**config.mk**
```make
export PLATFORM = asap7
export DESIGN_NAME = noekeon_round_ctrl
export DESIGN_NICKNAME = d
export VERILOG_FILES = /design/src/rtl/noekeon_round_ctrl.sv
export SDC_FILE = /design/constraint.sdc
export NUM_CORES = 1
export LEC_CHECK = 0
export BUFFER_PORTS_ARGS = -buffer_cell BUFx2_ASAP7_75t_R
export CAP_MARGIN = 20
export CORE_MARGIN = 1
export CORE_UTILIZATION = 50
export CORNER = WC
export CTS_CLUSTER_DIAMETER = 30
export CTS_CLUSTER_SIZE = 25
export DETAILED_ROUTE_END_ITERATION = 8
export PLACE_DENSITY_LB_ADDON = 0.12
export SETUP_SLACK_MARGIN = 2.0
export SYNTH_ARGS = -nofsm -noshare
export SYNTH_HDL_FRONTEND = slang
export SYNTH_SLANG_ARGS = --single-unit
```
**constraint.sdc**
```tcl
# times in ps, capacitances in fF
create_clock -name inClk -period 990 [get_ports inClk]
set_clock_uncertainty 20 [all_clocks]
set_input_delay 99 -clock inClk [delete_from_list [all_inputs] [get_ports inClk]]
set_output_delay 99 -clock inClk [all_outputs]
set_load 1 [all_outputs]
```
**src/rtl/noekeon_round_ctrl.sv**
```systemverilog
// rtl/noekeon_round_ctrl.sv - Noekeon round sequencer: source select, round constants, result hold.
// Define NOEKEON_INDIRECT_KEY_EN to build the working key (null-key encryption) per request.
module noekeon_round_ctrl (
    input  logic       inClk,
    input  logic       inResetN,
    input  logic       inValid,
    input  logic       inDecrypt,
    output logic       outReady,
    output logic       outValid,
    input  logic       inAck,
    output logic       outDataWrKey,
    output logic       outDataWrExt,
    output logic       outDataWrInt,
    output logic       outKeyWrInt,
    output logic       outKeyNull,
    output logic       outFinal,
    output logic       outDecrypt,
    output logic [7:0] outRc1,
    output logic [7:0] outRc2,
    output logic [3:0] outRound
);

    localparam logic [2:0] IDLE  = 3'd0;
`ifdef NOEKEON_INDIRECT_KEY_EN
    localparam logic [2:0] KLOAD = 3'd1;
    localparam logic [2:0] KRUN  = 3'd2;
    localparam logic [2:0] KFIN  = 3'd3;
`endif
    localparam logic [2:0] LOAD  = 3'd4;
    localparam logic [2:0] RUN   = 3'd5;
    localparam logic [2:0] FIN   = 3'd6;
    localparam logic [2:0] DONE  = 3'd7;

    localparam logic [7:0] RC_FIRST = 8'h80;
    localparam logic [7:0] RC_LAST  = 8'hD4;

    logic [2:0] state;
    logic [7:0] rc;
    logic [3:0] round;
    logic       decrypt;

    function automatic logic [7:0] rcForward(input logic [7:0] c);
        return {c[6:0], 1'b0} ^ (c[7] ? 8'h1B : 8'h00);
    endfunction

    // Exact inverse of rcForward, so decryption walks the encrypt sequence backwards.
    function automatic logic [7:0] rcBackward(input logic [7:0] c);
        logic [7:0] t;
        t = c ^ 8'h1B;
        return c[0] ? {1'b1, t[7:1]} : {1'b0, c[7:1]};
    endfunction

    always_ff @(posedge inClk or negedge inResetN) begin
        if (!inResetN) begin
            state   <= IDLE;
            rc      <= 8'h00;
            round   <= 4'd0;
            decrypt <= 1'b0;
        end else begin
            case (state)
                IDLE: begin
                    if (inValid) begin
                        decrypt <= inDecrypt;
`ifdef NOEKEON_INDIRECT_KEY_EN
                        state   <= KLOAD;
`else
                        state   <= LOAD;
`endif
                    end
                end
`ifdef NOEKEON_INDIRECT_KEY_EN
                KLOAD: begin
                    rc    <= RC_FIRST;
                    round <= 4'd0;
                    state <= KRUN;
                end
                KRUN: begin
                    rc    <= rcForward(rc);
                    round <= round + 4'd1;
                    if (round == 4'd15) state <= KFIN;
                end
                KFIN: begin
                    state <= LOAD;
                end
`endif
                LOAD: begin
                    if (inValid) begin
                        rc    <= decrypt ? RC_LAST : RC_FIRST;
                        round <= 4'd0;
                        state <= RUN;
                    end
                end
                RUN: begin
                    rc    <= decrypt ? rcBackward(rc) : rcForward(rc);
                    round <= round + 4'd1;
                    if (round == 4'd15) state <= FIN;
                end
                FIN: begin
                    state <= DONE;
                end
                DONE: begin
                    if (inAck) begin
                        state   <= IDLE;
                        rc      <= 8'h00;
                        decrypt <= 1'b0;
                    end
                end
                default: begin
                    state <= IDLE;
                end
            endcase
        end
    end

    always_comb begin
        outReady     = 1'b0;
        outValid     = 1'b0;
        outDataWrInt = 1'b0;
        outFinal     = 1'b0;
        outRc1       = 8'h00;
        outRc2       = 8'h00;
        outRound     = 4'd0;
        case (state)
`ifdef NOEKEON_INDIRECT_KEY_EN
            KRUN: begin
                outDataWrInt = 1'b1;
                outRc1       = rc;
                outRound     = round;
            end
            KFIN: begin
                outFinal = 1'b1;
                outRc1   = rc;
            end
`endif
            LOAD: begin
                outReady = 1'b1;
            end
            RUN: begin
                outDataWrInt = 1'b1;
                outRound     = round;
                if (decrypt) outRc2 = rc;
                else         outRc1 = rc;
            end
            FIN: begin
                outDataWrInt = 1'b1;
                outFinal     = 1'b1;
                if (decrypt) outRc2 = rc;
                else         outRc1 = rc;
            end
            DONE: begin
                outValid = 1'b1;
            end
            default: begin
                outReady = 1'b0;
            end
        endcase
    end

`ifdef NOEKEON_INDIRECT_KEY_EN
    assign outDataWrKey = (state == KLOAD);
    assign outKeyWrInt  = (state == KFIN);
    assign outKeyNull   = (state == KRUN) || (state == KFIN);
`else
    assign outDataWrKey = 1'b0;
    assign outKeyWrInt  = 1'b0;
    assign outKeyNull   = 1'b0;
`endif

    // The only Mealy output: the accept strobe follows inValid within the LOAD cycle.
    assign outDataWrExt = (state == LOAD) && inValid;
    assign outDecrypt   = decrypt;

endmodule

```
# Word-level counts from Yosys, hierarchy flattened
# Index checks and enable logic that the tools add are counted.
# totals
in_bits,5
mem_count,0
ramBits,0
regBits,16
latchBits,0
wordCells,52
mem_bits_ro,0
# classes
n_div,0
n_addsub,1
n_eq_ne,9
n_reduce_logical,10
n_bitwise,2
n_mux,26
n_shift,0
mul,0
magnitude_cmp,0
# ops
operator,count
2-to-1 mux 8 bit,8
case mux 8 bit (3 select lines),1
case mux 3 bit (5 select lines),1
== test 3 bit (second input constant),4
2-to-1 mux 3 bit,4
2-to-1 mux 4 bit,2
!= test 2 bit (second input constant),4
case mux 4 bit (2 select lines),1
bitwise XOR 8 x 5 -> 8 bit,1
2-to-1 mux 7 bit,1
2-to-1 mux 1 bit,6
AND reduction 3 bit,2
2-to-1 mux 5 bit,1
adder 4 x 1 -> 4 bit (second input constant),1
== test 4 bit (second input constant),1
NOT 4 bit,1
AND reduction 4 bit,1
nonzero test 2 bit,2
logical NOT 3 bit,1
nonzero test 3 bit,1
case mux 1 bit (2 select lines),1
AND reduction 2 bit,1
OR reduction 2 bit,1
logical AND 1 bit,1

# Depth between registers and ports, before layout
# Gate-level depths: netlist (run 1).
# logic_depth
word_depth,4
ltp_mapped,5

# Worst setup path after synthesis (run 1)
# Ideal clock, no wire load.
# synth_path
kind,reg2out
start,register state[1]
end,output port outRc1[0]
required_ps,871.0
t_arrival_ps,279.0
slack_ps,592.0
path_stages_with_launch,5
cell_sequence,DFFASRHQNx1 > XNOR2x1 > OR3x1 > BUFx6f > NOR2x1
# synth_between
elab_chain_len,3
elab_cells_between_ends,4
# synth_lines
item,line,rtl
start: declaration,37,logic [2:0] state;
start signal: assignment,55,state <= IDLE;
start signal: assignment,67,state <= LOAD;
start signal: assignment,90,state <= RUN;
== test 3 bit,123,case (state)
OR reduction 2 bit (no line) *,n/a,
2-to-1 mux 8 bit *,n/a,
end: declaration,18,"output logic [7:0] outRc1,"
# Mark *: on every way between the ends. The rest lies on a longest branch, timed or not.

# Worst setup path in the final report (run 1)
# Ends and elaborated chain as after synthesis.

==> impl_metrics.env, run 1 <==
export IMPL_status="completed"
export IMPL_fp_row_count=21
export IMPL_cts_hold_buf=0
export IMPL_gp_congestion=0.482
export IMPL_io_pins=34
export IMPL_min_period_ps=582
export IMPL_ys_warn_count=1
export IMPL_fmaxAchievable_mhz=1720
export IMPL_setup_viol=0
export IMPL_hold_class="in -> async"
export IMPL_syn2layout_area_growth_pct=17.0
export IMPL_crit_path_max_incr_delay_ps=173
export IMPL_grt_pass1_wl_um=528
export IMPL_worstPathArrival_ps=463
export IMPL_ys_seq_elements=16
export IMPL_h_tree_depth=1
export IMPL_synth_area_per_cell_um2=0.130
export IMPL_wl_m3_um=166
export IMPL_overflow=0
export IMPL_n_antenna_cell=0
export IMPL_avgRoutedWirePerCell_um=1.49
export IMPL_syn_area_um2=17.8
export IMPL_num_vias=1246
export IMPL_dp_cells=213
export IMPL_cp_slowest_cell="DFFASRHQNx1"
export IMPL_cts_tree="done"
export IMPL_drtAntennaViolNets=0
export IMPL_drv_slew=0
export IMPL_r2r_start="state[2]$_DFFE_PN0P_"
export IMPL_die_height_um=7.97
export IMPL_fill_cells=196
export IMPL_worstMarginPinSlew_ps=189
export IMPL_p_total_mw=0.132
export IMPL_clkTransAtPathRegs_ps=43
export IMPL_critPathLaunchType="register"
export IMPL_clk_latency_ps=64
export IMPL_crit_chain="XNOR2x1 > OR3x1 > NOR2x1 > BUFx2"
export IMPL_drt_iter0_drc=22
export IMPL_fin_nets=181
export IMPL_wl_m2_um=114
export IMPL_critPathBufInv=1
export IMPL_track_usage=0.0670
export IMPL_critPathRequiredTime_ps=871
export IMPL_via_per_inst=5.77
export IMPL_rsz0062_at_grt="no"
export IMPL_tns_ps=0
export IMPL_drt_total_wl_um=322
export IMPL_start_util=0.529
export IMPL_synthCells=137
export IMPL_rrSetupSlack_ps=565
export IMPL_min_period_over_period=0.588
export IMPL_fin_area_um2=20.8
export IMPL_hold_viol=0
export IMPL_cts_buffers=3
export IMPL_leakage_nw=215
export IMPL_powerDensity_nw_per_um2=6310
export IMPL_dr_wl_m4_um=31
export IMPL_clk_path_buf_depth=2
export IMPL_dpl_instance_area_um2=20.6
export IMPL_path_delay_family="flip-flops"
export IMPL_final_cells=216
export IMPL_crit_type="reg -> out"
export IMPL_post_cts_setup_buffers=0
export IMPL_ys_seq_area_frac=0.341
export IMPL_drtPass1Iterations=3
export IMPL_reg2reg_to="round[2]$_DFFE_PN0P_"
export IMPL_dpl_hpwl_um=258
export IMPL_die_x_um=7.97
export IMPL_clockRootBuffer="BUFx2"
export IMPL_io_buffers=30
export IMPL_clkSinkCount=16
export IMPL_ys_types=31
export IMPL_slew_limit_headroom=0.409
export IMPL_remaining_drc_errors=0
export IMPL_crit_path_end_kind="output pin"
export IMPL_drive_gt1_frac=0.345
export IMPL_die_area_um2=63.5
export IMPL_grt_max_degree=17
export IMPL_core_area_um2=33.7
export IMPL_final_core_util=0.619
export IMPL_vdd_ir_drop_max_v=0.00140
export IMPL_grt_pass1_vias=1204
export IMPL_cts_resized=0
export IMPL_worst_path_max_fanout=15
export IMPL_cap_violations=0
export IMPL_reg2reg_depth=4
## how the worst max path moves through the flow
| stage | end | cells after the start | from | slack (ps) |
|---|---|---|---|---|
| after detailed placement | outRc1[0] | 4 | state[1]$_DFFE_PN0P_ | 487 |
| after floorplan | outRc1[0] | 4 | state[1]$_DFFE_PN0P_ | 592 |
| final | outRc1[0] | 4 | state[1]$_DFFE_PN0P_ | 408 |
| after global placement | outRc1[7] | 4 | state[1]$_DFFE_PN0P_ | 493 |
| after global routing | outRc1[0] | 4 | state[1]$_DFFE_PN0P_ | 389 |
| after CTS | outRc1[0] | 4 | state[1]$_DFFE_PN0P_ | 406 |
## routing by layer
| metal | GRT usage | up-vias | share of wire |
|---|---|---|---|
| M5 | 0.0201 | 0 | 0.031 |
| M6 | 0 | 0 | 0 |
| M2 | 0.130 | 660 | 0.35 |
| M3 | 0.149 | 70 | 0.52 |
| M7 | 0 | - | 0 |
| M4 | 0.0260 | 13 | 0.096 |
| M1 | - | 503 | - |
## flip-flops by register name (all words and copies together), names as in the netlist
name / cells
round: 4
state: 3
rc: 8
outDecrypt: 1
## area by class of cell
cell class,instances,area (µm²),area share
clock buffer,3,0.219,0.0105
inverter,12,0.554,0.0266
sequential,16,6.07,0.291
multi-input combinational,94,9.75,0.468
timing repair buffer,30,2.19,0.105
tie,19,0.831,0.0399
tap,42,1.22,0.0588
## stage by stage
step	setup WS [ps]	hold slack [ps]
6_report	408	18.1
4_1_cts	406	19.5
3_5_place_dp	487	76.8
5_1_grt	389	19.6
3_3_place_gp	493	75.9
2_1_floorplan	592	50.8
## worst register-to-register path, stage by stage (launching register included)
cell and delay (ps):
DFFASRHQNx1 170, INVx1 64, OA211x2 92, OAI21x1 18, AO21x1 34
## cell usage in the layout, fill, tap and decap left out, types with 5 or more instances in the layout
| cell type | instances |
|---|---|
| NAND2x1 | 7 |
| BUFx2 | 33 |
| AND2x2 | 5 |
| DFFASRHQNx1 | 16 |
| AO21x1 | 10 |
| INVx1 | 10 |
| NOR2x1 | 24 |
| TIEHIx1 | 16 |
| AND3x1 | 5 |
| XNOR2x2 | 5 |
| OR3x1 | 5 |
| OA211x2 | 5 |
## cells by family (layout without fill, tap and decap cells)
group,after synthesis,in the layout,share of synthesized area
buffers and inverters,25,45,0.106
AO/OA/AOI/OAI,31,31,0.193
AND/OR/NAND/NOR,55,55,0.282
flip-flops,16,16,0.341
other,2,19,0.00491
XOR/XNOR,8,8,0.0729
## Yosys cell counts
master	n	area (µm²)
INVx2	2	0.117
NOR2x1	24	2.10
OA21x2	3	0.306
AND4x1	2	0.204
BUFx6f	4	0.583
OAI21x1	3	0.350
AND3x1	5	0.437
AND2x2	5	0.437
OA211x2	5	0.583
OR4x1	2	0.204
XNOR2x1	1	0.175
XOR2x2	2	0.321
AND2x4	1	0.146
AOI21x1	3	0.350
BUFx3	4	0.350
BUFx4f	1	0.117
DFFASRHQNx1	16	6.07
OR3x1	5	0.437
XNOR2x2	5	0.802
NOR2x2	1	0.146
OAI22x1	3	0.437
AO21x1	10	0.875
BUFx2	4	0.292
OR2x2	2	0.175
NAND2x1	7	0.612
AO21x2	1	0.102
AND5x1	1	0.117
AO221x1	3	0.437
TIEHIx1	1	0.0437
TIELOx1	1	0.0437
INVx1	10	0.437
## report_power, final
| group | internal [mW] | switching, mW | leakage (nW) |
|---|---|---|---|
| logic | 0.0471 | 0.0360 | 174 |
| clock network | 0.00245 | 0.00446 | 2.83 |
| registers | 0.0256 | 0.0157 | 38.1 |
| total | 0.0751 | 0.0562 | 215 |
Note: power is estimated with default switching activity, not from simulation.
==> run 2: changes to the inputs <==
clock period = 575 ps   (was 990 ps; I/O delays follow)
==> run 2 against run 1 <==
Flip-flop and latch count unchanged. Sequential power is 59% higher. Utilization is 0.87 points higher. Cell count increased by 1.9%. Worst hold slack worse by 18 ps. Register-to-register slack worse by 380 ps. Critical path type unchanged. Largest cell class unchanged. Largest power group unchanged.
==> impl_metrics.env, run 2 (synthesis gave the netlist of run 1 again) <==
export IMPL_seq_area_um2=6.07
export IMPL_clk_latency_ps=63
export IMPL_leakage_nw=221
export IMPL_critPathLaunchType="register"
export IMPL_swShare=0.429
export IMPL_layout_commonest_cell="BUFx2"
export IMPL_rsz0062_at_grt="no"
export IMPL_cts_buffers=3
export IMPL_reg_largest_list="rc x8, round x4, state x3"
export IMPL_top_register="rc"
export IMPL_fmaxAchievable_mhz=1910
export IMPL_io_pins=34
export IMPL_n_antenna_cell=0
export IMPL_die_x_um=7.97
export IMPL_crit_path_max_incr_delay_ps=153
export IMPL_status="completed"
export IMPL_track_usage=0.0671
export IMPL_reg2reg_to="rc[6]$_DFFE_PN0P_"
export IMPL_h_tree_depth=1
export IMPL_crit_chain="XNOR2x1 > OR3x1 > NOR2x1 > BUFx2"
export IMPL_hold_viol=0
export IMPL_worstMarginPinSlew_ps=150
export IMPL_dr_wl_m4_um=36
export IMPL_io_buffers=30
export IMPL_maxUsedRoutingLayer="M5"
export IMPL_post_cts_setup_buffers=0
export IMPL_rrSetupSlack_ps=185
export IMPL_wl_m3_um=168
export IMPL_grt_max_degree=17
export IMPL_worstPathArrival_ps=446
export IMPL_fp_row_count=21
export IMPL_fin_nets=185
export IMPL_largest_reg_flops=8
export IMPL_tns_ps=0
export IMPL_min_period_over_period=0.911
export IMPL_setup_viol=0
export IMPL_cap_violations=0
export IMPL_p_total_mw=0.228
export IMPL_fin_area_um2=21.1
export IMPL_powerDensity_nw_per_um2=10800
export IMPL_core_area_um2=33.7
export IMPL_crit_type="reg -> out"
export IMPL_grt_pass1_wl_um=534
export IMPL_start_util=0.529
export IMPL_p_switching_mw=0.0978
export IMPL_worst_path_max_fanout=11
export IMPL_wl_m2_um=111
export IMPL_dpl_hpwl_um=264
export IMPL_dpl_instance_area_um2=20.8
export IMPL_reg2reg_depth=5
export IMPL_layout_common_cells="37 x BUFx2, 24 x NOR2x1, 16 x DFFASRHQNx1, 16 x TIEHIx1"
export IMPL_avgRoutedWirePerCell_um=1.48
export IMPL_cts_resized=0
export IMPL_pwr_share_clk=0.052
export IMPL_clockRootBuffer="BUFx2"
export IMPL_grt_pass1_vias=1240
export IMPL_slew_limit_headroom=0.531
export IMPL_syn2layout_area_growth_pct=18.7
export IMPL_multiInputGateArea_um2=9.75
export IMPL_drive_gt1_frac=0.360
export IMPL_seq_power_share=0.288
export IMPL_clkSinkCount=16
export IMPL_hold_ws_ps=0.501
export IMPL_vdd_ir_drop_max_v=0.00249
export IMPL_cts_tree="done"
export IMPL_intPower_mw=0.130
export IMPL_num_vias=1305
export IMPL_remaining_drc_errors=0
export IMPL_die_height_um=7.97
export IMPL_drt_total_wl_um=326
export IMPL_final_cells=220
export IMPL_drtAntennaViolNets=0
export IMPL_combPwrFrac=0.660
export IMPL_clkTransAtPathRegs_ps=43
export IMPL_die_area_um2=63.5
export IMPL_crit_path_end_kind="output pin"
export IMPL_hold_class="in -> async"
export IMPL_clk_path_buf_depth=2
export IMPL_gp_congestion=0.471
export IMPL_overflow=0
export IMPL_cp_slowest_cell="DFFASRHQNx1"
export IMPL_via_per_inst=5.93
export IMPL_cts_hold_buf=1
export IMPL_dp_cells=216
export IMPL_critPathRequiredTime_ps=498
export IMPL_drv_slew=0
export IMPL_fill_cells=192
export IMPL_r2r_start="state[1]$_DFFE_PN0P_"
export IMPL_min_period_ps=524
export IMPL_drtPass1Iterations=2
export IMPL_drt_iter0_drc=19
## run 2: cell types whose count changed in the layout (fill, tap and decap cells not counted)
cell / before / now
BUFx2: 33 / 37
## run 2: per-stage QoR
| stage | setup slack [ps] | utilization |
|---|---|---|
| 2_1_floorplan | 218 | - |
| 3_3_place_gp | 138 | 0.619 |
| 3_5_place_dp | 128 | 0.619 |
| 4_1_cts | 48.0 | 0.627 |
| 5_1_grt | 34.4 | 0.627 |
| 6_report | 51.5 | 0.627 |
## run 2: worst max path at each step
stage,endpoint,cells after the start,start,slack [ps]
detailed placement,outRc1[6],4,state[0]$_DFFE_PN0P_,128
finish,outRc1[3],4,state[0]$_DFFE_PN0P_,51
floorplan,outRc1[0],4,state[1]$_DFFE_PN0P_,218
global route,outRc1[5],4,state[0]$_DFFE_PN0P_,34
global placement,outRc1[7],4,state[0]$_DFFE_PN0P_,138
CTS,outRc1[6],4,state[0]$_DFFE_PN0P_,48
## run 2: critical path: cells and delay by family (launching register included)
kind | cells | cell delay, ps
flops | 1 | 153
simple gates | 2 | 123
buf+inv | 1 | 37
xor+xnor | 1 | 68
## run 2: per-layer routing
metal | GRT usage | vias up
M1 | - | 511
M2 | 0.136 | 704
M3 | 0.143 | 77
M4 | 0.0294 | 13
M5 | 0.0194 | 0
M6 | 0 | 0
M7 | 0 | -
## run 2: layout make-up
| class | instances | share of cell area |
|---|---|---|
| inverter | 12 | 0.0262 |
| multi-input combinational | 94 | 0.462 |
| tap | 42 | 0.0580 |
| sequential | 16 | 0.287 |
| clock buffer | 3 | 0.0104 |
| tie | 19 | 0.0393 |
| timing repair buffer | 34 | 0.117 |
## run 2: power by group through the flow
stage                     logic, mW  registers (mW)  clock network (mW)
after global placement        0.149          0.0663                   0
after floorplan               0.137          0.0585                   0
after global routing          0.158          0.0673              0.0126
after CTS                     0.151          0.0659              0.0121
after detailed placement      0.151          0.0667                   0
final                         0.151          0.0657              0.0118
